This design was run with a modified .lib file in place of the original IHP SG13G2 PDK's. Gate delays, capacitances and power were changed (see the excerpt below), so these are not the results of the original IHP SG13G2. The PDK's .lef, .gds and wire RC files are unchanged.

File: config.mk
export PLATFORM = ihp-sg13g2
export DESIGN_NAME = uvc_iso_scheduler
export DESIGN_NICKNAME = d
export VERILOG_FILES = /design/src/rtl/uvc_iso_scheduler_pkg.sv /design/src/rtl/uvc_sat_acc.sv /design/src/rtl/uvc_iso_scheduler.sv
export SDC_FILE = /design/constraint.sdc
export NUM_CORES = 1
export LEC_CHECK = 0
export CORE_MARGIN = 20
export CORE_UTILIZATION = 45
export CTS_BUF_LIST = sg13g2_buf_4 sg13g2_buf_8
export CTS_CLUSTER_SIZE = 5
export DETAILED_ROUTE_END_ITERATION = 8
export DONT_BUFFER_PORTS = 1
export LIB_FILES = /design/modified/sg13g2_stdcell_typ_1p20V_25C.lib
export PLACE_DENSITY = 0.67
export REMOVE_ABC_BUFFERS = 1
export SYNTH_ARGS = -nofsm -noshare
export SYNTH_HDL_FRONTEND = slang
export SYNTH_SLANG_ARGS = --single-unit
File: constraint.sdc
create_clock -name clk -period 2.7 [get_ports clk]
set_input_delay 0.135 -clock clk [delete_from_list [all_inputs] [get_ports clk]]
set_output_delay 0.135 -clock clk [all_outputs]
set_load 0.03 [all_outputs]
File: src/rtl/uvc_iso_scheduler_pkg.sv
// Shared definitions for the isochronous IN scheduler: state encoding,
// packet ceilings and SI byte-counter width.
package uvc_iso_scheduler_pkg;

    localparam int unsigned MAX_PKTS_PER_SI = 48;
    localparam int unsigned ISO_PKT_BYTES   = 1024;
    localparam int unsigned SI_BYTES_W      = 16;
    localparam int unsigned PKT_CNT_W       = 6;
    localparam int unsigned OVR_CNT_W       = 8;

    typedef enum logic [2:0] {
        ST_DISABLED  = 3'd0,
        ST_WAIT_ITP  = 3'd1,
        ST_ACTIVE    = 3'd2,
        ST_EXHAUSTED = 3'd3,
        ST_DRAIN     = 3'd4
    } sched_state_e;

    // Budget request 0 means one packet; anything above the ceiling is clipped.
    function automatic logic [PKT_CNT_W-1:0] clamp_budget(
        input logic [PKT_CNT_W-1:0] req,
        input logic [PKT_CNT_W-1:0] max_pkts
    );
        logic [PKT_CNT_W-1:0] res;
        res = req;
        if (req == '0)
            res = PKT_CNT_W'(1);
        else if (req > max_pkts)
            res = max_pkts;
        return res;
    endfunction

endpackage

File: src/rtl/uvc_sat_acc.sv
// Saturating accumulator with synchronous clear; also exposes the
// would-be next value so a caller can latch "acc + this add" in one cycle.
module uvc_sat_acc #(
    parameter int unsigned W     = 16,
    parameter int unsigned ADD_W = 16
) (
    input  logic             clk,
    input  logic             rst_n,
    input  logic             i_clr,
    input  logic             i_add_en,
    input  logic [ADD_W-1:0] i_add_val,
    output logic [W-1:0]     o_acc,
    output logic [W-1:0]     o_sum_c
);

    logic [W-1:0] r_acc;
    logic [W:0]   w_sum;

    assign w_sum = {1'b0, r_acc} + (W+1)'(i_add_val);

    always_comb begin
        o_sum_c = r_acc;
        if (i_add_en)
            o_sum_c = w_sum[W] ? '1 : w_sum[W-1:0];
    end

    // Clear wins over add: the added value is still visible on o_sum_c.
    always_ff @(posedge clk or negedge rst_n) begin
        if (!rst_n)
            r_acc <= '0;
        else if (i_clr)
            r_acc <= '0;
        else
            r_acc <= o_sum_c;
    end

    assign o_acc = r_acc;

endmodule

File: src/rtl/uvc_iso_scheduler.sv
// Isochronous IN scheduler: gates producer ready to a per-SI packet budget,
// counts bytes per SI and flags commits that fall outside the budget.
module uvc_iso_scheduler
    import uvc_iso_scheduler_pkg::*;
#(
    parameter int unsigned MAX_PKTS = MAX_PKTS_PER_SI,
    parameter int unsigned LEN_W    = 11
) (
    input  logic                  clk,
    input  logic                  rst_n,
    input  logic                  intf_set,
    input  logic [PKT_CNT_W-1:0]  pkts_per_si,
    input  logic                  itp_recieved,
    input  logic                  ep_in_buf_ready,
    output logic                  sched_in_buf_ready,
    input  logic                  prod_wren,
    input  logic                  prod_commit,
    input  logic [LEN_W-1:0]      prod_commit_len,
    output logic                  sched_active,
    output logic [PKT_CNT_W-1:0]  pkts_left,
    output logic [SI_BYTES_W-1:0] si_bytes_sent,
    output logic                  si_bytes_valid,
    output logic [OVR_CNT_W-1:0]  overrun_cnt
);

    sched_state_e r_state, w_state_d;

    logic                  r_open, w_open_d;
    logic                  r_grant, w_grant_d;
    logic                  r_active;
    logic                  r_valid, w_valid_d;
    logic [PKT_CNT_W-1:0]  r_pkts_left, w_pkts_d, w_budget;
    logic [SI_BYTES_W-1:0] r_bytes_sent, w_bytes_d;
    logic [SI_BYTES_W-1:0] w_acc_q, w_acc_sum;
    logic                  w_acc_clr;
    logic                  w_legal, w_illegal;
    logic [OVR_CNT_W-1:0]  w_ovr_q, w_ovr_sum_unused;

    assign w_budget  = clamp_budget(pkts_per_si, PKT_CNT_W'(MAX_PKTS));
    assign w_legal   = prod_commit && r_open && (r_pkts_left != '0);
    assign w_illegal = prod_commit && !w_legal;

    uvc_sat_acc #(
        .W     (SI_BYTES_W),
        .ADD_W (LEN_W)
    ) u_byte_acc (
        .clk       (clk),
        .rst_n     (rst_n),
        .i_clr     (w_acc_clr),
        .i_add_en  (w_legal),
        .i_add_val (prod_commit_len),
        .o_acc     (w_acc_q),
        .o_sum_c   (w_acc_sum)
    );

    uvc_sat_acc #(
        .W     (OVR_CNT_W),
        .ADD_W (1)
    ) u_ovr_acc (
        .clk       (clk),
        .rst_n     (rst_n),
        .i_clr     (1'b0),
        .i_add_en  (w_illegal),
        .i_add_val (1'b1),
        .o_acc     (w_ovr_q),
        .o_sum_c   (w_ovr_sum_unused)
    );

    // Next-state, budget and SI latch decode.
    always_comb begin
        w_state_d = r_state;
        w_pkts_d  = w_legal ? (r_pkts_left - PKT_CNT_W'(1)) : r_pkts_left;
        w_acc_clr = 1'b0;
        w_bytes_d = r_bytes_sent;
        w_valid_d = 1'b0;
        w_open_d  = r_open;
        w_grant_d = 1'b0;

        if (prod_commit)
            w_open_d = 1'b0;
        else if (prod_wren)
            w_open_d = 1'b1;

        case (r_state)
            ST_DISABLED: begin
                if (intf_set)
                    w_state_d = ST_WAIT_ITP;
            end
            ST_WAIT_ITP: begin
                if (!intf_set) begin
                    w_state_d = w_open_d ? ST_DRAIN : ST_DISABLED;
                end else if (itp_recieved) begin
                    w_state_d = ST_ACTIVE;
                    w_pkts_d  = w_budget;
                    w_acc_clr = 1'b1;
                end
            end
            ST_ACTIVE, ST_EXHAUSTED: begin
                if (!intf_set) begin
                    w_state_d = w_open_d ? ST_DRAIN : ST_DISABLED;
                end else if (itp_recieved) begin
                    // A coincident legal commit lands in the SI being closed.
                    w_bytes_d = w_acc_sum;
                    w_valid_d = 1'b1;
                    w_state_d = ST_ACTIVE;
                    w_pkts_d  = w_budget;
                    w_acc_clr = 1'b1;
                end else if (w_pkts_d == '0) begin
                    w_state_d = ST_EXHAUSTED;
                end
            end
            ST_DRAIN: begin
                if (prod_commit)
                    w_state_d = ST_DISABLED;
            end
            default: begin
                w_state_d = ST_DISABLED;
            end
        endcase

        if (w_state_d == ST_DISABLED) begin
            w_pkts_d  = '0;
            w_acc_clr = 1'b1;
        end

        w_grant_d = (w_state_d == ST_ACTIVE) && (w_pkts_d != '0) && !w_open_d;
    end

    always_ff @(posedge clk or negedge rst_n) begin
        if (!rst_n) begin
            r_state      <= ST_DISABLED;
            r_open       <= 1'b0;
            r_grant      <= 1'b0;
            r_active     <= 1'b0;
            r_valid      <= 1'b0;
            r_pkts_left  <= '0;
            r_bytes_sent <= '0;
        end else begin
            r_state      <= w_state_d;
            r_open       <= w_open_d;
            r_grant      <= w_grant_d;
            r_active     <= (w_state_d == ST_ACTIVE) || (w_state_d == ST_EXHAUSTED);
            r_valid      <= w_valid_d;
            r_pkts_left  <= w_pkts_d;
            r_bytes_sent <= w_bytes_d;
        end
    end

    assign sched_in_buf_ready = ep_in_buf_ready && r_grant;
    assign sched_active       = r_active;
    assign pkts_left          = r_pkts_left;
    assign si_bytes_sent      = r_bytes_sent;
    assign si_bytes_valid     = r_valid;
    assign overrun_cnt        = w_ovr_q;

endmodule
File: ihp-sg13g2_excerpts/config.mk
# Excerpt of ihp-sg13g2/config.mk
# The design's config.mk overrides what is set with ?=.
export DONT_USE_CELLS += \
sg13g2_lgcp_1 \
sg13g2_sighold \
sg13g2_slgcp_1 \
sg13g2_dfrbp_2
export MIN_ROUTING_LAYER    ?= Metal2
export MAX_ROUTING_LAYER    ?= Metal5
File: ihp-sg13g2_excerpts/tech.lef
# Excerpt of ihp-sg13g2/lef/sg13g2_tech.lef
LAYER Metal1
  TYPE ROUTING ;
  DIRECTION HORIZONTAL ;
  PITCH 0.42 ;
  WIDTH 0.16 ;
END Metal1
LAYER Metal2
  TYPE ROUTING ;
  DIRECTION VERTICAL ;
  PITCH 0.48 ;
  WIDTH 0.20 ;
END Metal2
LAYER Metal3
  TYPE ROUTING ;
  DIRECTION HORIZONTAL ;
  PITCH 0.42 ;
  WIDTH 0.20 ;
END Metal3
LAYER Metal4
  TYPE ROUTING ;
  DIRECTION VERTICAL ;
  PITCH 0.48 ;
  WIDTH 0.20 ;
END Metal4
LAYER Metal5
  TYPE ROUTING ;
  DIRECTION HORIZONTAL ;
  PITCH 0.42 ;
  WIDTH 0.20 ;
END Metal5
# Excerpt of ihp-sg13g2/lef/sg13g2_stdcell.lef
SITE CoreSite
  CLASS CORE ;
  SIZE 0.48 BY 3.78 ;
END CoreSite
File: ihp-sg13g2_excerpts/setRC.tcl
# Excerpt of ihp-sg13g2/setRC.tcl
# kohm/um and pF/um, for estimates until the routed wires are extracted.
set_layer_rc -layer Metal2 -resistance 2.53519E-03 -capacitance 1.69121E-04
set_layer_rc -layer Metal3 -resistance 1.54329E-03 -capacitance 1.82832E-04
set_layer_rc -layer Metal4 -resistance 6.31424E-04 -capacitance 1.66454E-04
set_layer_rc -layer Metal5 -resistance 6.84051E-04 -capacitance 8.57431E-05
set_wire_rc -signal -resistance 2.07259E-03 -capacitance 1.73072E-04
set_wire_rc -clock -resistance 2.48603E-03 -capacitance 1.44812E-04
File: ihp-sg13g2_excerpts/modified/cells.lib
/* modified .lib: these are not the original PDK's values */
/* An excerpt, not the whole library; the values are the modified ones that the flow read. Cells:
   for some kinds of gate, the type with the most instances after synthesis of run 1. It also covers
   part of the worst setup path after synthesis of run 1. Delay tables are given for some arcs of
   that path, cut to the rows and columns near its slews and loads. Where several tables fit an
   arc's edges, the slowest sets its delay; tables that set no delay on this path are left out. The
   other tables are samples, cut to their first index points. Other cells, attributes and tables are
   omitted. */
/* /design/modified/sg13g2_stdcell_typ_1p20V_25C.lib (modified) */
library (sg13g2_stdcell_typ_1p20V_25C) {
  delay_model : table_lookup;
  capacitive_load_unit (1,pf);
  leakage_power_unit : "1pW";
  time_unit : "1ns";
  voltage_unit : "1V";
  nom_voltage : 1.2;
  power_lut_template (POWER_7x7ds1) {
    variable_1 : input_transition_time;
    variable_2 : total_output_net_capacitance;
  }
  lu_table_template (TIMING_DELAY_7x7ds1) {
    variable_1 : input_net_transition;
    variable_2 : total_output_net_capacitance;
  }
  power_lut_template (passive_POWER_7x1ds1) {
    variable_1 : input_transition_time;
  }
  cell (sg13g2_a21o_1) {
    area : 12.7008;
    pin (X) {
      direction : "output";
      function : "((A1*A2)+B1)";
      max_capacitance : 0.3;
      timing () {
        related_pin : "A1";
        timing_sense : positive_unate;
        timing_type : combinational;
        when : "!B1";
        cell_rise (TIMING_DELAY_7x7ds1) {
          index_1 ("0.0966, 0.174, 0.3294");
          index_2 ("0.001, 0.0234, 0.039");
          values ( \
            "0.0863158, 0.13872, 0.171274", \
            "0.10513, 0.158364, 0.190944", \
            "0.132841, 0.187088, 0.219813" \
          );
        }
      }
    }
    pin (A1) {
      direction : "input";
      capacitance : 0.00339697;
    }
    pin (A2) {
      direction : "input";
      capacitance : 0.00350918;
    }
    pin (B1) {
      direction : "input";
      capacitance : 0.00328954;
    }
  }
  cell (sg13g2_a21oi_1) {
    area : 9.072;
    cell_leakage_power : 248.415;
    pin (Y) {
      direction : "output";
      function : "!((A1*A2)+B1)";
      max_capacitance : 0.3;
    }
    pin (A1) {
      direction : "input";
      capacitance : 0.0037674;
    }
    pin (A2) {
      direction : "input";
      capacitance : 0.00381186;
    }
    pin (B1) {
      direction : "input";
      capacitance : 0.00359786;
    }
  }
  cell (sg13g2_and2_1) {
    area : 9.072;
    cell_leakage_power : 291.733;
    pin (X) {
      direction : "output";
      function : "(A*B)";
      max_capacitance : 0.3;
      timing () {
        related_pin : "A";
        timing_sense : positive_unate;
        timing_type : combinational;
        cell_rise (TIMING_DELAY_7x7ds1) {
          index_1 ("0.0186, 0.0966");
          index_2 ("0.001, 0.0234, 0.039");
          values ( \
            "0.0722643, 0.147239, 0.194876", \
            "0.107351, 0.183387, 0.23094" \
          );
        }
      }
    }
    pin (A) {
      direction : "input";
      capacitance : 0.00233916;
    }
    pin (B) {
      direction : "input";
      capacitance : 0.00233323;
    }
  }
  cell (sg13g2_buf_1) {
    area : 7.2576;
    cell_leakage_power : 261.451;
    pin (X) {
      direction : "output";
      function : "A";
      max_capacitance : 0.3;
      timing () {
        related_pin : "A";
        timing_sense : positive_unate;
        timing_type : combinational;
        cell_rise (TIMING_DELAY_7x7ds1) {
          index_1 ("0.0186, 0.0966");
          index_2 ("0.0234, 0.039");
          values ( \
            "0.0830268, 0.114402", \
            "0.107444, 0.13887" \
          );
        }
      }
    }
    pin (A) {
      direction : "input";
      capacitance : 0.00287451;
    }
  }
  cell (sg13g2_dfrbpq_1) {
    area : 48.9888;
    cell_leakage_power : 1056.77;
    pin (Q) {
      direction : "output";
      function : "IQ";
      max_capacitance : 0.3;
      timing () {
        related_pin : "CLK";
        timing_sense : non_unate;
        timing_type : rising_edge;
        cell_fall (TIMING_DELAY_7x7ds1) {
          index_1 ("0.0186, 0.0966");
          index_2 ("0.039, 0.0648");
          values ( \
            "0.187673, 0.231661", \
            "0.216834, 0.2608" \
          );
        }
      }
    }
    pin (CLK) {
      direction : "input";
      capacitance : 0.00265889;
      internal_power () {
        rise_power (passive_POWER_7x1ds1) {
          index_1 ("0.0186, 0.0966, 0.174");
          values ( \
            "0.0110468, 0.0106605, 0.0106869" \
          );
        }
      }
    }
    pin (D) {
      direction : "input";
      capacitance : 0.00136284;
    }
    pin (RESET_B) {
      direction : "input";
      capacitance : 0.00488319;
    }
    ff (IQ,IQN) {
      clear : "RESET_B'";
      clocked_on : "CLK";
      next_state : "D";
    }
  }
  cell (sg13g2_inv_1) {
    area : 5.4432;
    cell_leakage_power : 86.3144;
    pin (Y) {
      direction : "output";
      function : "!(A)";
      max_capacitance : 0.3;
      timing () {
        related_pin : "A";
        timing_sense : negative_unate;
        timing_type : combinational;
        cell_rise (TIMING_DELAY_7x7ds1) {
          index_1 ("0.0186, 0.0966, 0.174");
          index_2 ("0.001, 0.0234, 0.039");
          values ( \
            "0.0213873, 0.0882928, 0.133262", \
            "0.0414267, 0.132474, 0.179236", \
            "0.0514377, 0.167471, 0.219686" \
          );
        }
      }
    }
    pin (A) {
      direction : "input";
      capacitance : 0.00372769;
    }
  }
  cell (sg13g2_mux2_1) {
    area : 18.144;
    cell_leakage_power : 541.946;
    pin (X) {
      direction : "output";
      function : "(!S*A0)+(S*A1)";
      max_capacitance : 0.3;
      timing () {
        related_pin : "A1";
        timing_sense : positive_unate;
        timing_type : combinational;
        cell_fall (TIMING_DELAY_7x7ds1) {
          index_1 ("0.0186, 0.0966, 0.174");
          index_2 ("0.001, 0.0234, 0.039");
          values ( \
            "0.0911739, 0.161462, 0.196728", \
            "0.120955, 0.192171, 0.22762", \
            "0.143537, 0.216751, 0.252459" \
          );
        }
      }
    }
    pin (A0) {
      direction : "input";
      capacitance : 0.00330885;
    }
    pin (A1) {
      direction : "input";
      capacitance : 0.00343269;
    }
    pin (S) {
      direction : "input";
      capacitance : 0.00600987;
    }
  }
  cell (sg13g2_nand2_1) {
    area : 7.2576;
    cell_leakage_power : 161.679;
    pin (Y) {
      direction : "output";
      function : "!(A*B)";
      max_capacitance : 0.3;
      timing () {
        related_pin : "A";
        timing_sense : negative_unate;
        timing_type : combinational;
        cell_rise (TIMING_DELAY_7x7ds1) {
          index_1 ("0.0186, 0.0966");
          index_2 ("0.001, 0.0234, 0.039");
          values ( \
            "0.0170385, 0.0651452, 0.097572", \
            "0.0327792, 0.0971347, 0.130718" \
          );
        }
      }
      internal_power () {
        related_pin : "B";
        rise_power (POWER_7x7ds1) {
          index_1 ("0.0186, 0.0966, 0.174");
          index_2 ("0.001, 0.0234, 0.039");
          values ( \
            "0.00241687, 0.00259967, 0.00256909", \
            "0.00222786, 0.00243101, 0.00243744", \
            "0.002372, 0.0023546, 0.00240058" \
          );
        }
      }
    }
    pin (A) {
      direction : "input";
      capacitance : 0.00386715;
    }
    pin (B) {
      direction : "input";
      capacitance : 0.00399068;
    }
  }
  cell (sg13g2_nor2_1) {
    area : 7.2576;
    cell_leakage_power : 98.679;
    pin (Y) {
      direction : "output";
      function : "!(A+B)";
      max_capacitance : 0.3;
    }
    pin (A) {
      direction : "input";
      capacitance : 0.00276702;
    }
    pin (B) {
      direction : "input";
      capacitance : 0.00265634;
    }
  }
  cell (sg13g2_nor4_1) {
    area : 10.8864;
    pin (Y) {
      direction : "output";
      function : "!(A+B+C+D)";
      max_capacitance : 0.3;
      timing () {
        related_pin : "B";
        timing_sense : negative_unate;
        timing_type : combinational;
        cell_rise (TIMING_DELAY_7x7ds1) {
          index_1 ("0.0186, 0.0966, 0.174");
          index_2 ("0.001, 0.0234");
          values ( \
            "0.120961, 0.411819", \
            "0.148278, 0.440477", \
            "0.166547, 0.463371" \
          );
        }
      }
    }
    pin (A) {
      direction : "input";
      capacitance : 0.00271794;
    }
    pin (B) {
      direction : "input";
      capacitance : 0.00273273;
    }
    pin (C) {
      direction : "input";
      capacitance : 0.00270482;
    }
    pin (D) {
      direction : "input";
      capacitance : 0.00257766;
    }
  }
  cell (sg13g2_nor4_2) {
    area : 21.7728;
    pin (Y) {
      direction : "output";
      function : "!(A+B+C+D)";
      max_capacitance : 0.6;
      timing () {
        related_pin : "A";
        timing_sense : negative_unate;
        timing_type : combinational;
        cell_fall (TIMING_DELAY_7x7ds1) {
          index_1 ("0.0186, 0.0966");
          index_2 ("0.001, 0.0468, 0.078");
          values ( \
            "0.0301219, 0.0917585, 0.130727", \
            "0.0669144, 0.143854, 0.184712" \
          );
        }
      }
    }
    pin (A) {
      direction : "input";
      capacitance : 0.00524058;
    }
    pin (B) {
      direction : "input";
      capacitance : 0.00520262;
    }
    pin (C) {
      direction : "input";
      capacitance : 0.00516157;
    }
    pin (D) {
      direction : "input";
      capacitance : 0.00503591;
    }
  }
  cell (sg13g2_o21ai_1) {
    area : 9.072;
    cell_leakage_power : 191.226;
    pin (Y) {
      direction : "output";
      function : "!((A1+A2)*B1)";
      max_capacitance : 0.3;
      timing () {
        related_pin : "A2";
        timing_sense : negative_unate;
        timing_type : combinational;
        cell_rise (TIMING_DELAY_7x7ds1) {
          index_1 ("0.0186, 0.0966, 0.174");
          index_2 ("0.001, 0.0234");
          values ( \
            "0.0549748, 0.203382", \
            "0.0826236, 0.236872", \
            "0.102029, 0.269587" \
          );
        }
      }
      internal_power () {
        related_pin : "B1";
        rise_power (POWER_7x7ds1) {
          index_1 ("0.0186, 0.0966");
          index_2 ("0.001, 0.0234, 0.039");
          values ( \
            "0.00229577, 0.00299195, 0.00298162", \
            "0.00208786, 0.002672, 0.00272482" \
          );
        }
      }
    }
    pin (A1) {
      direction : "input";
      capacitance : 0.00306811;
    }
    pin (A2) {
      direction : "input";
      capacitance : 0.00303995;
    }
    pin (B1) {
      direction : "input";
      capacitance : 0.00292076;
    }
  }
  cell (sg13g2_or2_1) {
    area : 9.072;
    cell_leakage_power : 235.535;
    pin (X) {
      direction : "output";
      function : "(A+B)";
      max_capacitance : 0.3;
      timing () {
        related_pin : "A";
        timing_sense : positive_unate;
        timing_type : combinational;
        cell_rise (TIMING_DELAY_7x7ds1) {
          index_1 ("0.0186, 0.0966");
          index_2 ("0.001, 0.0234, 0.039");
          values ( \
            "0.0394567, 0.0856387, 0.116042", \
            "0.0654713, 0.11202, 0.14246" \
          );
        }
      }
    }
    pin (A) {
      direction : "input";
      capacitance : 0.00340687;
    }
    pin (B) {
      direction : "input";
      capacitance : 0.00317003;
    }
  }
  cell (sg13g2_xor2_1) {
    area : 14.5152;
    cell_leakage_power : 232.869;
    pin (X) {
      direction : "output";
      function : "(A^B)";
      max_capacitance : 0.3;
      timing () {
        related_pin : "A";
        timing_sense : non_unate;
        timing_type : combinational;
        cell_rise (TIMING_DELAY_7x7ds1) {
          index_1 ("0.0186, 0.0966, 0.174");
          index_2 ("0.001, 0.0234, 0.039");
          values ( \
            "0.0487427, 0.158254, 0.233257", \
            "0.0724919, 0.185727, 0.260974", \
            "0.0870255, 0.208853, 0.284731" \
          );
        }
      }
    }
    pin (A) {
      direction : "input";
      capacitance : 0.00718159;
    }
    pin (B) {
      direction : "input";
      capacitance : 0.00641951;
    }
  }
}
# results with the modified .lib
Word level (Yosys, flattened, before mapping):

Index checks and enable logic that the tools add are counted.

* multiplexer cells: 27
* eq/ne operators: 6
* $add $sub $neg: 3
* reductions and logical operators: 18
* magnitude comparators: 1

Operator list (count)
* 2-to-1 mux 16 bit: 3
* 2-to-1 mux 6 bit: 7
* 2-to-1 mux 3 bit: 8
* adder 16 x 11 -> 17 bit: 1
* == test 3 x 2 -> 1 bit (second input constant): 4
* zero test 6 bit: 2
* case mux 3 bit (4 select lines): 1
* nonzero test 6 bit: 2
* adder 8 x 1 -> 9 bit (second input constant): 1
* 2-to-1 mux 8 bit: 1
* 2-to-1 mux 1 bit: 7
* > comparator 6 bit (second input constant): 1
* logical AND 1 bit: 6
* zero test 3 bit: 2
* subtractor 6 x 1 -> 6 bit (second input constant): 1
* == test 3 x 1 -> 1 bit (second input constant): 1
* == test 3 bit (second input constant): 1
* AND reduction 3 bit: 1
* OR reduction 3 bit: 1
* zero test 1 bit: 2
* OR reduction 2 bit: 1
* logical OR 1 bit: 1

* flip-flop bits (word level): 53
* input port bits: 24
* output and inout bits: 33

Logic depth before layout (Yosys ltp):

Gate-level depths: netlist of run 1.

* depth after elaboration: 13
* gate-level depth with buffers: 9
* depth with buffers taken out: 8

By module:

Synthesis of run 1 repeated with hierarchy kept, for this count alone.

* cells, all modules: 371
* area total of the unflattened synthesis: 5844.0 um^2

By module, submodules not included
* uvc_sat_acc at u_byte_acc: cells an instance 200, area each 2583.6 um^2, times used 1
* uvc_iso_scheduler: cells an instance 127, area each 2480.2 um^2, times used 1
* uvc_sat_acc at u_ovr_acc: cells an instance 44, area each 780.2 um^2, times used 1

Worst setup path before layout of run 1:

No wires, ideal clock.

* path type: flip-flop to flip-flop
* from: register r_pkts_left[2], in the netlist pkts_left[2]
* to: register r_bytes_sent[12], in the netlist si_bytes_sent[12]
* setup slack: 1.320 ns
* arrival: 1.287 ns
* library setup time: 0.093 ns
* cell stages (with the launch flop): 8
* cell sequence: dfrbpq_1 nor4_1 a21o_1 buf_1 nor4_2 o21ai_1 mux2_1 mux2_1

* word-level cells in the longest chain between the ends: 3

Ends and longest elaborated chain
* start, declared: line uvc_iso_scheduler.sv:32 `logic [PKT_CNT_W-1:0] r_pkts_left, w_pkts_d, w_budget;`
* start signal, assigned: line uvc_iso_scheduler.sv:144 `r_pkts_left <= w_pkts_d;`
* nonzero test 6 bit: line uvc_iso_scheduler.sv:40 `assign w_legal = prod_commit && r_open && (r_pkts_left != '0);`
* logical AND 1 bit: line uvc_iso_scheduler.sv:40
* 2-to-1 mux 16 bit: line uvc_sat_acc.sv:23 `if (i_add_en)`
* end signal, assigned: line uvc_iso_scheduler.sv:145 `r_bytes_sent <= w_bytes_d;`
* end, declared: line uvc_iso_scheduler.sv:33 `logic [SI_BYTES_W-1:0] r_bytes_sent, w_bytes_d;`

Every way passes these cells.
A chain may end at the register's enable or synchronous reset.

Final worst setup path of run 1:

* from: register r_pkts_left[2], in the netlist pkts_left[2]
* to: register u_ovr_acc.r_acc[3], in the netlist u_ovr_acc.o_acc[3]

* word-level cells in the longest chain between the ends: 4

Ends and longest elaborated chain
* nonzero test 6 bit: line uvc_iso_scheduler.sv:40
* logical AND 1 bit: line uvc_iso_scheduler.sv:40
* zero test 1 bit: line uvc_iso_scheduler.sv:41 `assign w_illegal = prod_commit && !w_legal;`
* logical AND 1 bit: line uvc_iso_scheduler.sv:41
* end signal, assigned: line uvc_sat_acc.sv:34 `r_acc <= o_sum_c;`
* end, declared: line uvc_sat_acc.sv:16 `logic [W-1:0] r_acc;`

Every way passes these cells.

Use of the excerpt's cells after synthesis of run 1:

Cells by type
* dfrbpq_1: count 52, area of all instances 2547.4 um^2
* nand2_1: count 45, area of all instances 326.6 um^2
* nor2_1: count 39, area of all instances 283.0 um^2
* o21ai_1: count 34, area of all instances 308.4 um^2
* a21oi_1: count 28, area of all instances 254.0 um^2
* and2_1: count 16, area of all instances 145.2 um^2
* inv_1: count 14, area of all instances 76.2 um^2
* buf_1: count 10, area of all instances 72.6 um^2
* mux2_1: count 9, area of all instances 163.3 um^2
* xor2_1: count 9, area of all instances 130.6 um^2
* or2_1: count 8, area of all instances 72.6 um^2
* a21o_1: count 6, area of all instances 76.2 um^2
* nor4_1: count 6, area of all instances 65.3 um^2
* nor4_2: count 1, area of all instances 21.8 um^2
* types not in the excerpt (19): count 99, area of all instances 1097.6 um^2
* total: count 376, area of all instances 5640.9 um^2

Slew, load and delay along the worst setup path after synthesis of run 1:

No wires, ideal clock.

* path type: flip-flop to flip-flop
* launch clock arrival: 0.0000 ns

Arcs
* dfrbpq_1: arc CLK to Q, edge in and out rise to fall, input slew 0.0000 ns, output load 0.0454 pF, arc delay 0.1916 ns, arrival at the output 0.1916 ns
* nor4_1: arc B to Y, edge in and out fall to rise, input slew 0.1110 ns, output load 0.0108 pF, arc delay 0.2806 ns, arrival at the output 0.4722 ns
* a21o_1: arc A1 to X, edge in and out rise to rise, input slew 0.2665 ns, output load 0.0029 pF, arc delay 0.1262 ns, arrival at the output 0.5984 ns
* buf_1: arc A to X, edge in and out rise to rise, input slew 0.0259 ns, output load 0.0268 pF, arc delay 0.0921 ns, arrival at the output 0.6905 ns
* nor4_2: arc A to Y, edge in and out rise to fall, input slew 0.0844 ns, output load 0.0112 pF, arc delay 0.0778 ns, arrival at the output 0.7683 ns
* o21ai_1: arc A2 to Y, edge in and out fall to rise, input slew 0.0608 ns, output load 0.0220 pF, arc delay 0.2118 ns, arrival at the output 0.9801 ns
* mux2_1: arc S to X, edge in and out rise to fall, input slew 0.2338 ns, output load 0.0057 pF, arc delay 0.2056 ns, arrival at the output 1.1857 ns
* mux2_1: arc A1 to X, edge in and out fall to fall, input slew 0.0408 ns, output load 0.0014 pF, arc delay 0.1008 ns, arrival at the output 1.2865 ns

* arrival: 1.2865 ns
* required time: 2.6066 ns
* setup slack: 1.3200 ns

# results with the modified .lib
==> results of run 1 <==
[power by group]
group	switching (mW)	internal, mW	total [mW]
combinational	0.156	0.122	0.279
clock	0.175	0.102	0.278
sequential	0.199	1.22	1.42
[how the worst min path moves through the flow]
stage                            from                  to  slack (ps)  cells after the start
after floorplan           prod_commit              r_open         200                      1
after global placement    prod_commit              r_open         220                      1
after detailed placement  prod_commit              r_open         220                      1
after CTS                 prod_commit              r_open          40                      1
after global routing      prod_commit              r_open          30                      1
final                           rst_n  u_ovr_acc.o_acc[4]          40                      0
[state kept, by name (all words and copies together) (netlist names)]
register / cells
u_ovr_acc.o_acc: 8
si_bytes_valid: 1
u_byte_acc.o_acc: 16
si_bytes_sent: 16
r_state: 2
r_open: 1
sched_active: 1
pkts_left: 6
r_grant: 1
[cells in the mapped netlist (2+ instances only)]
library cell / number / share of area
and4_1: 4 / 0.010
nand2b_1: 5 / 0.0080
a22oi_1: 3 / 0.0058
nand4_1: 6 / 0.012
and2_1: 16 / 0.026
a21o_1: 6 / 0.014
and3_1: 8 / 0.018
or3_1: 3 / 0.0068
a21oi_1: 28 / 0.045
nor2b_1: 11 / 0.018
nor2_1: 39 / 0.050
buf_1: 10 / 0.013
xnor2_1: 6 / 0.015
nor3_1: 17 / 0.027
nor4_1: 6 / 0.012
xor2_1: 9 / 0.023
nand3_1: 18 / 0.029
mux2_1: 9 / 0.029
o21ai_1: 34 / 0.055
dfrbpq_1: 52 / 0.45
a221oi_1: 6 / 0.015
nand2_1: 45 / 0.058
or2_1: 8 / 0.013
or4_1: 4 / 0.010
or4_2: 2 / 0.0058
inv_1: 14 / 0.014
[layer usage]
metal   GRT usage  wire length, um  vias to the layer above
Metal5          0                0                        -
Metal1          -                -                     1379
Metal2     0.1559             5590                     1232
Metal4          0              201                        0
Metal3     0.1090             5135                       49
[layout make-up]
class / count / area, sq um / share of cell area
Multi-Input combinational cell: 299 / 2936 / 0.5069
Inverter: 14 / 76.20 / 0.01316
Timing Repair Buffer: 11 / 79.83 / 0.01378
Clock inverter: 4 / 21.77 / 0.003759
Clock buffer: 9 / 130.6 / 0.02256
Sequential cell: 52 / 2547 / 0.4399
[per-stage QoR]
step,instances,hold slack (ps),cell area (sq um)
6_report,389,42.89,5792
5_1_grt,389,32.65,5792
4_1_cts,389,38.34,5792
3_5_place_dp,376,220.1,5639
3_3_place_gp,376,218.4,5639
2_1_floorplan,365,203.3,5559
[cells by family (layout without fill, tap and decap cells)]
group	after synthesis	after routing	share of synthesized area
and+or+nand+nor	197	197	0.3159
muxes	9	9	0.02895
buffers and inverters	25	38	0.02798
DFF	52	52	0.4516
AOI/OAI and AO/OA	78	78	0.1370
xor gates and xnor gates	15	15	0.03860
==> impl_results.md, run 1 <==
- Outcome: finished clean
- Crit path time final: 1595 ps
- Routed WL: roughly 11 mm
- Final total power: 1.980 mW
- Routed len/inst: 28.09 um
- Die Ht: 152.0 um
- Grt total ovfl: 0
- Pwr/cell area: around 340 nW/um^2
- Tapcells: 0
- Crit path cell chain: nor4_1, a21o_1, and3_1, and3_1, nand3_1, nand2_1
- Post-CTS Hold Buffers: 0
- Resize count post-CTS: 0
- Average size of a mapped cell: 15.00 sq um
- First-pass GRT wire length: 17.28 mm
- Drt via density: 6.838
- RD Place Congestion: ~0.53
- Synth Flop Type: dfrbpq_1
- Cells after Synth: 376
- Setup-failing EPs final: 0
- Initial DRC count: ~150
- Crit path DAT: 1670 ps
- Slowest CP cell: nor4_1
- Critical path's largest stage delay: 340 ps
- Most common cell after layout, fill and taps aside: dfrbpq_1
- CTS buffer count: 9
- Place WS: 1109 ps
- CTS max path bufs: 2
- CORE AREA: between 10000 and 15000 sq um
- Most frequent CP cell: and3_1
- CTS tree: done
- H-tree levels: 3
- Max-slew violation count: 0
- Worst slew pin tran: approximately 390 ps
- Worst reg2reg path depth: 6
- # IOs: 57
- Most frequent cells in the layout: dfrbpq_1 (52), nand2_1 (45), nor2_1 (39), o21ai_1 (34), a21oi_1 (28)
- Drt first pass iters: 4
- Starting Density: 0.4786
- RSZ-0062 raised after global routing: no
- Initial antenna violation count: 0
- Instance count on the critical path: 6
- Critical path buffer and inverter count: 0
- Worst Setup EP: u_ovr_acc.o_acc[3]
- Clock skew: 4.282 ps
- Reg2Reg Setup Slack: approximately 1100 ps
- Delay-heaviest family, CP: simple AND/OR/NAND/NOR gates
- WS Path Type: flip-flop to flip-flop
- Gr usage total: 0.06491
- CTS root buf: buf_4
- Fillers: 702
- Die extent in x: 152.0 um
- Vias in the first global route: 2656
- Min-Delay Path Class: input port to async pin
- Register area share after synthesis: 0.4516
- Antenna viol nets, final: 0
- Diodes inserted: 0
- RR Endpoint: u_ovr_acc.o_acc[3]
- Worst Slack Setup Final: about 1100 ps
- Period utilization: 0.5906
- Worst path required time: 2780 ps
- Leak pwr: 556.5 nW
- CP Capture Type: flip-flop
- Fmax: approximately 630 MHz
- Worst setup path startpoint: pkts_left[2]
- Port bufs: 0
- Fin. Hold Viols: 0
- VDD IR max: 3546 uV
- # nets final: 411
- DRC: 0
- Area of the die: 23090 sq um
- Max FO, Critical Path: 7
- Vias post-DR: 2660
- Fin util: 0.4914
- Max-fanout violation count: 0
- Critical Path Source Type: flip-flop
- Largest net degree at the start of global routing: 53
- Clk sink count: between 50 and 60
- R2r startpoint: pkts_left[2]
- Worst slew margin: 0.8440
- Worst-path clk slew: around 40 ps
- Yosys cell types: 33
- Area grow syn2layout: 2.670%
- Flops & latches, synth: 52
- Setup_tns: 0 ps
- Post-DP HPWL: 8.261 mm
- Yosys Warn Count: 1
- Max-Cap Viols: 0
- Share of layout cells above drive strength 1: 0.04113
- Setup Buffers After CTS: 0
- Clk Latency, worst-skew pair: 170 ps
- Site row count: 28
- Area of the mapped netlist: 5641 sq um
No activity file was read; power rests on OpenSTA's default activity.
==> run 2, diff against run 1 <==
- clock period: 2.7 -> 1.5 ns (I/O delays scaled with it)
# results with the modified .lib
==> impl_results.md, run 2 (synthesized netlist as in run 1, its figures left out) <==
- Outcome: finished with violations
- Fin. Hold Viols: 11
- Reg2Reg Setup Slack: 90 ps
- Routed WL: roughly 11 mm
- Most common cell after layout, fill and taps aside: dfrbpq_1
- Clk Latency, worst-skew pair: 170 ps
- Share of layout cells above drive strength 1: 0.04773
- Min-Delay Path Class: input port to async pin
- Clk sink count: 52
- Crit path DAT: 1490 ps
- Vias in the first global route: 2762
- Worst reg2reg path depth: 10
- Crit path time final: 1409 ps
- Max-Cap Viols: 0
- Diodes inserted: 0
- Period utilization: 0.9391
- Starting Density: 0.4786
- Die Ht: 152.0 um
- Area grow syn2layout: 7.720%
- Port bufs: 0
- Drt first pass iters: 4
- Place WS: 29.95 ps
- Final total power: 3.596 mW
- Fin util: 0.5155
- Initial DRC count: approximately 120
- Tapcells: 0
- Fmax: roughly 710 MHz
- Antenna viol nets, final: 0
- Fillers: 702
- WS Path Type: flip-flop to flip-flop
- Site row count: 28
- Worst slew margin: 0.9134
- CTS tree: done
- CORE AREA: 11790 sq um
- RD Place Congestion: 0.5347
- Worst-path clk slew: 40 ps
- Clock skew: 8.684 ps
- Largest net degree at the start of global routing: 34
- DRC: 0
- Drt via density: around 6.7
- Worst slew pin tran: between 200 and 250 ps
- Failing checks: negative hold slack
- RR Endpoint: si_bytes_sent[13]
- CTS max path bufs: 2
- Setup_tns: 0 ps
- Pwr/cell area: around 590 nW/um^2
- Max FO, Critical Path: 6
- Post-DP HPWL: 8.493 mm
- CTS root buf: buf_4
- Vias post-DR: between 2000 and 3000
- Hold Slack: -12.61 ps
- Routed len/inst: 27.30 um
- Worst Slack Setup Final: between 90 and 100 ps
- Gr usage total: 0.06785
- Initial antenna violation count: 0
- Leak pwr: 538.6 nW
- Critical Path Source Type: flip-flop
- Max-fanout violation count: 0
- CP Capture Type: flip-flop
- H-tree levels: 3
- R2r startpoint: u_byte_acc.o_acc[1]
- # nets final: 441
- First-pass GRT wire length: roughly 18 mm
- Area of the die: 23090 sq um
- VDD IR max: 4150 uV
- CTS buffer count: 9
- # IOs: 57
- Setup-failing EPs final: 0
- Max-slew violation count: 0
- Most frequent cells in the layout: dfrbpq_1 (52), nand2_1 (45), nor2_1 (38), o21ai_1 (34), buf_1 (33)
- Die extent in x: 152.0 um
- Grt total ovfl: 0
- Worst path required time: around 1600 ps
[run 2: worst max-delay path, stage by stage, from the launching register on]
cell,delay [ps]
dfrbpq_1,180
a22oi_1,90
or4_1,190
a21o_2,120
and2_2,120
nor4_2,130
o21ai_1,160
buf_1,80
buf_1,60
or4_2,140
nand3_1,30
[run 2: area by class of cell]
class | count | area, sq um | area share
flip-flops and latches | 52 | 2547 | 0.4192
inverters | 14 | 76.20 | 0.01254
clock inverters | 4 | 21.77 | 0.003583
multi-input cells | 299 | 2939 | 0.4837
repair buffers | 41 | 361.1 | 0.05942
clock buffers | 9 | 130.6 | 0.02150
[run 2: repair_timing]
action	4_1_cts	5_1_grt
hold endpoints to repair	23	3
resized for setup	0	2
setup endpoints to repair	0	25
setup buffers	0	4
hold buffers	5	1
[run 2: how the worst max path moves through the flow]
stage          slack [ps]                start                 to  cells past startpoint
4_1_cts                20  u_byte_acc.o_acc[5]  si_bytes_sent[12]                      8
6_report               90  u_byte_acc.o_acc[1]  si_bytes_sent[13]                     10
3_3_place_gp           70  u_byte_acc.o_acc[8]   si_bytes_sent[9]                      8
2_1_floorplan        -120         pkts_left[2]  si_bytes_sent[12]                      6
5_1_grt                -3  u_byte_acc.o_acc[8]  si_bytes_sent[13]                      9
3_5_place_dp           30  u_byte_acc.o_acc[5]  si_bytes_sent[12]                      8
[run 2: report_power, final]
group          total (mW)  switching (mW)  internal [mW]
Combinational       0.564           0.324          0.240
Clock               0.498           0.313          0.184
Sequential           2.53           0.331           2.20
Total                3.60           0.968           2.63
[run 2: per-layer routing]
layer	GRT usage	routed length [um]	share of wire	up-vias
Metal3	0.1132	5408	0.47	58
Metal5	0	23	0.0020	-
Metal1	-	-	-	1448
Metal4	0.003539	379	0.033	2
Metal2	0.1604	5626	0.49	1290
[run 2: stage by stage]
stage | area [sq um] | hold WS (ps) | std cells
6_report | 6076 | -12.61 | 419
3_5_place_dp | 5764 | 158.7 | 393
5_1_grt | 6076 | -0.6040 | 419
2_1_floorplan | 5559 | 143.3 | 365
4_1_cts | 5998 | 2.413 | 411
3_3_place_gp | 5764 | 156.5 | 393
==> run 3, diff against run 2 <==
- REMOVE_ABC_BUFFERS: 1 -> not set
# results with the modified .lib
==> impl_results.md, run 3 (synthesized netlist as in run 1, its figures left out) <==
- Syn Nets: 400
- Post-DP HPWL: around 8.4 mm
- Area grow syn2layout: 7.912%
- Initial antenna violation count: 0
- Vias in the first global route: ~2800
- Area of the die: 23090 sq um
- Final total power: 3.604 mW
- Setup_tns: 0 ps
- Worst Slack Setup Final: roughly 92 ps
- Drt via density: 6.551
- Vias post-DR: 2745
- DRC: 0
- Initial DRC count: around 180
- Power share of the combinational group: 0.159
- Grt total ovfl: 0
- Clk sink count: 52
- Clk Latency, worst-skew pair: 170 ps
- CP Capture Type: flip-flop
- Critical path's largest stage delay: 200 ps
- Largest net degree at the start of global routing: 16
- Pwr/cell area: 592.0 nW/um^2
- Worst slew pin tran: about 220 ps
- Crit path time final: between 1000 and 1500 ps
- Psw: slightly below 1 mW
- CTS root buf: buf_4
- Max-slew violation count: 0
- Gr usage total: 0.06751
- Sw Share: 0.2699
- RSZ-0062 raised after global routing: yes
- Max-Cap Viols: 0
- First-pass GRT wire length: 18.15 mm
- CORE AREA: 11790 sq um
- Worst slew margin: 0.9133
- Clock skew: 4.534 ps
- Metal2 WL: 5.863 mm
- Max-fanout violation count: 0
- Crit path cell chain: and3_1, a21oi_1, a21oi_1, nor3_2, nor4_2, o21ai_1, mux2_1, mux2_1
- # IOs: 57
- Reg power frac: 0.704
- Max FO, Critical Path: 8
- Worst path required time: between 1500 and 2000 ps
- Slowest CP cell: mux2_1
- H-tree levels: 3
- Starting Density: 0.4786
- Fmax: 710.4 MHz
- CTS max path bufs: 2
- Metal3 Routed Length: 5.309 mm
- Int Power: roughly 2.6 mW
- RD Place Congestion: 0.5287
- Place WS: 65.21 ps
- Worst reg2reg path depth: 8
- CTS buffer count: 9
- Tapcells: 0
- Antenna viol nets, final: 0
- Critical Path Source Type: flip-flop
- Diodes inserted: 0
- Most frequent cells in the layout: dfrbpq_1 (51), nand2_1 (45), nor2_1 (38), o21ai_1 (34), buf_1 (33)
- Fin. Hold Viols: 0
- Cell depth of the worst hold path: 2
- Port bufs: 0
- Outcome: finished clean
- Leak pwr: 546.7 nW
- Fillers: 681
- Clock share of power: 0.137
- Drt first pass iters: 4
- Period utilization: 0.9384
- Routed WL: 11.39 mm
- WS Path Type: flip-flop to flip-flop
- Die Ht: roughly 150 um
- Most common cell after layout, fill and taps aside: dfrbpq_1
- Routed len/inst: 27.19 um
- Setup-failing EPs final: 0
- Die extent in x: 152.0 um
- CTS tree: done
- # nets final: approximately 440
- Worst-path clk slew: 40 ps
- Min-Delay Path Class: input port to flip-flop
- VDD IR max: 8160 uV
- Site row count: 28
- Crit path DAT: ~1500 ps
- Share of layout cells above drive strength 1: 0.04296
- Metal4 wire length: 220 um
run 3: worst paths after layout:
kind,startpoint,endpoint,slack (ps)
worst max register to register,u_byte_acc.o_acc[2],si_bytes_sent[12],90
worst min-delay path,itp_recieved,sched_active,30
worst max-delay path,u_byte_acc.o_acc[2],si_bytes_sent[12],90
worst min register to register,u_byte_acc.o_acc[7],u_byte_acc.o_acc[7],280
max in group asynchronous,rst_n,pkts_left[4],830
min in group asynchronous,rst_n,u_ovr_acc.o_acc[2],300
run 3: power by group through the flow:
stage / combinational (mW) / clock (mW) / sequential [mW]
after floorplan: 0.407 / 0 / 2.53
after global placement: 0.526 / 0 / 2.56
after detailed placement: 0.535 / 0 / 2.57
after CTS: 0.569 / 0.520 / 2.55
after global routing: 0.643 / 0.566 / 2.57
final: 0.571 / 0.494 / 2.54
run 3: worst max-delay path, delay by kind of cell, from the launching register on:
| family | cells | cell delay, ps |
|---|---|---|
| DFF | 1 | 190 |
| muxes | 2 | 300 |
| AOI/OAI and AO/OA | 3 | 430 |
| and+or+nand+nor | 3 | 390 |
run 3: what timing repair did:
action	CTS	global route
gates resized for setup	0	2
setup buffers	0	1
setup endpoints to repair	0	12
hold buffers	8	0
hold endpoints to repair	14	0
run 3: layout make-up:
type / instances / area [sq um] / area share
clock inverter: 4 / 21.77 / 0.003577
multi-input combinational: 299 / 2939 / 0.4829
clock buffer: 9 / 130.6 / 0.02146
timing repair buffer: 41 / 370.1 / 0.06080
inverter: 14 / 76.20 / 0.01252
sequential: 52 / 2549 / 0.4188
run 3: stage by stage:
stage	instances	hold slack, ps	area (sq um)	utilization
after floorplan	376	143.3	5641	-
after global placement	393	152.7	5763	0.4889
after detailed placement	393	154.6	5763	0.4889
after CTS	414	23.23	6046	0.5129
after global routing	419	23.45	6087	0.5165
final	419	34.94	6087	0.5165
run 3: metal layers:
layer,vias to the layer above,part of all wire,global-route usage
Metal1,1443,-,-
Metal2,1254,0.51,0.1624
Metal3,48,0.47,0.1132
Metal4,0,0.019,0
Metal5,-,0,0
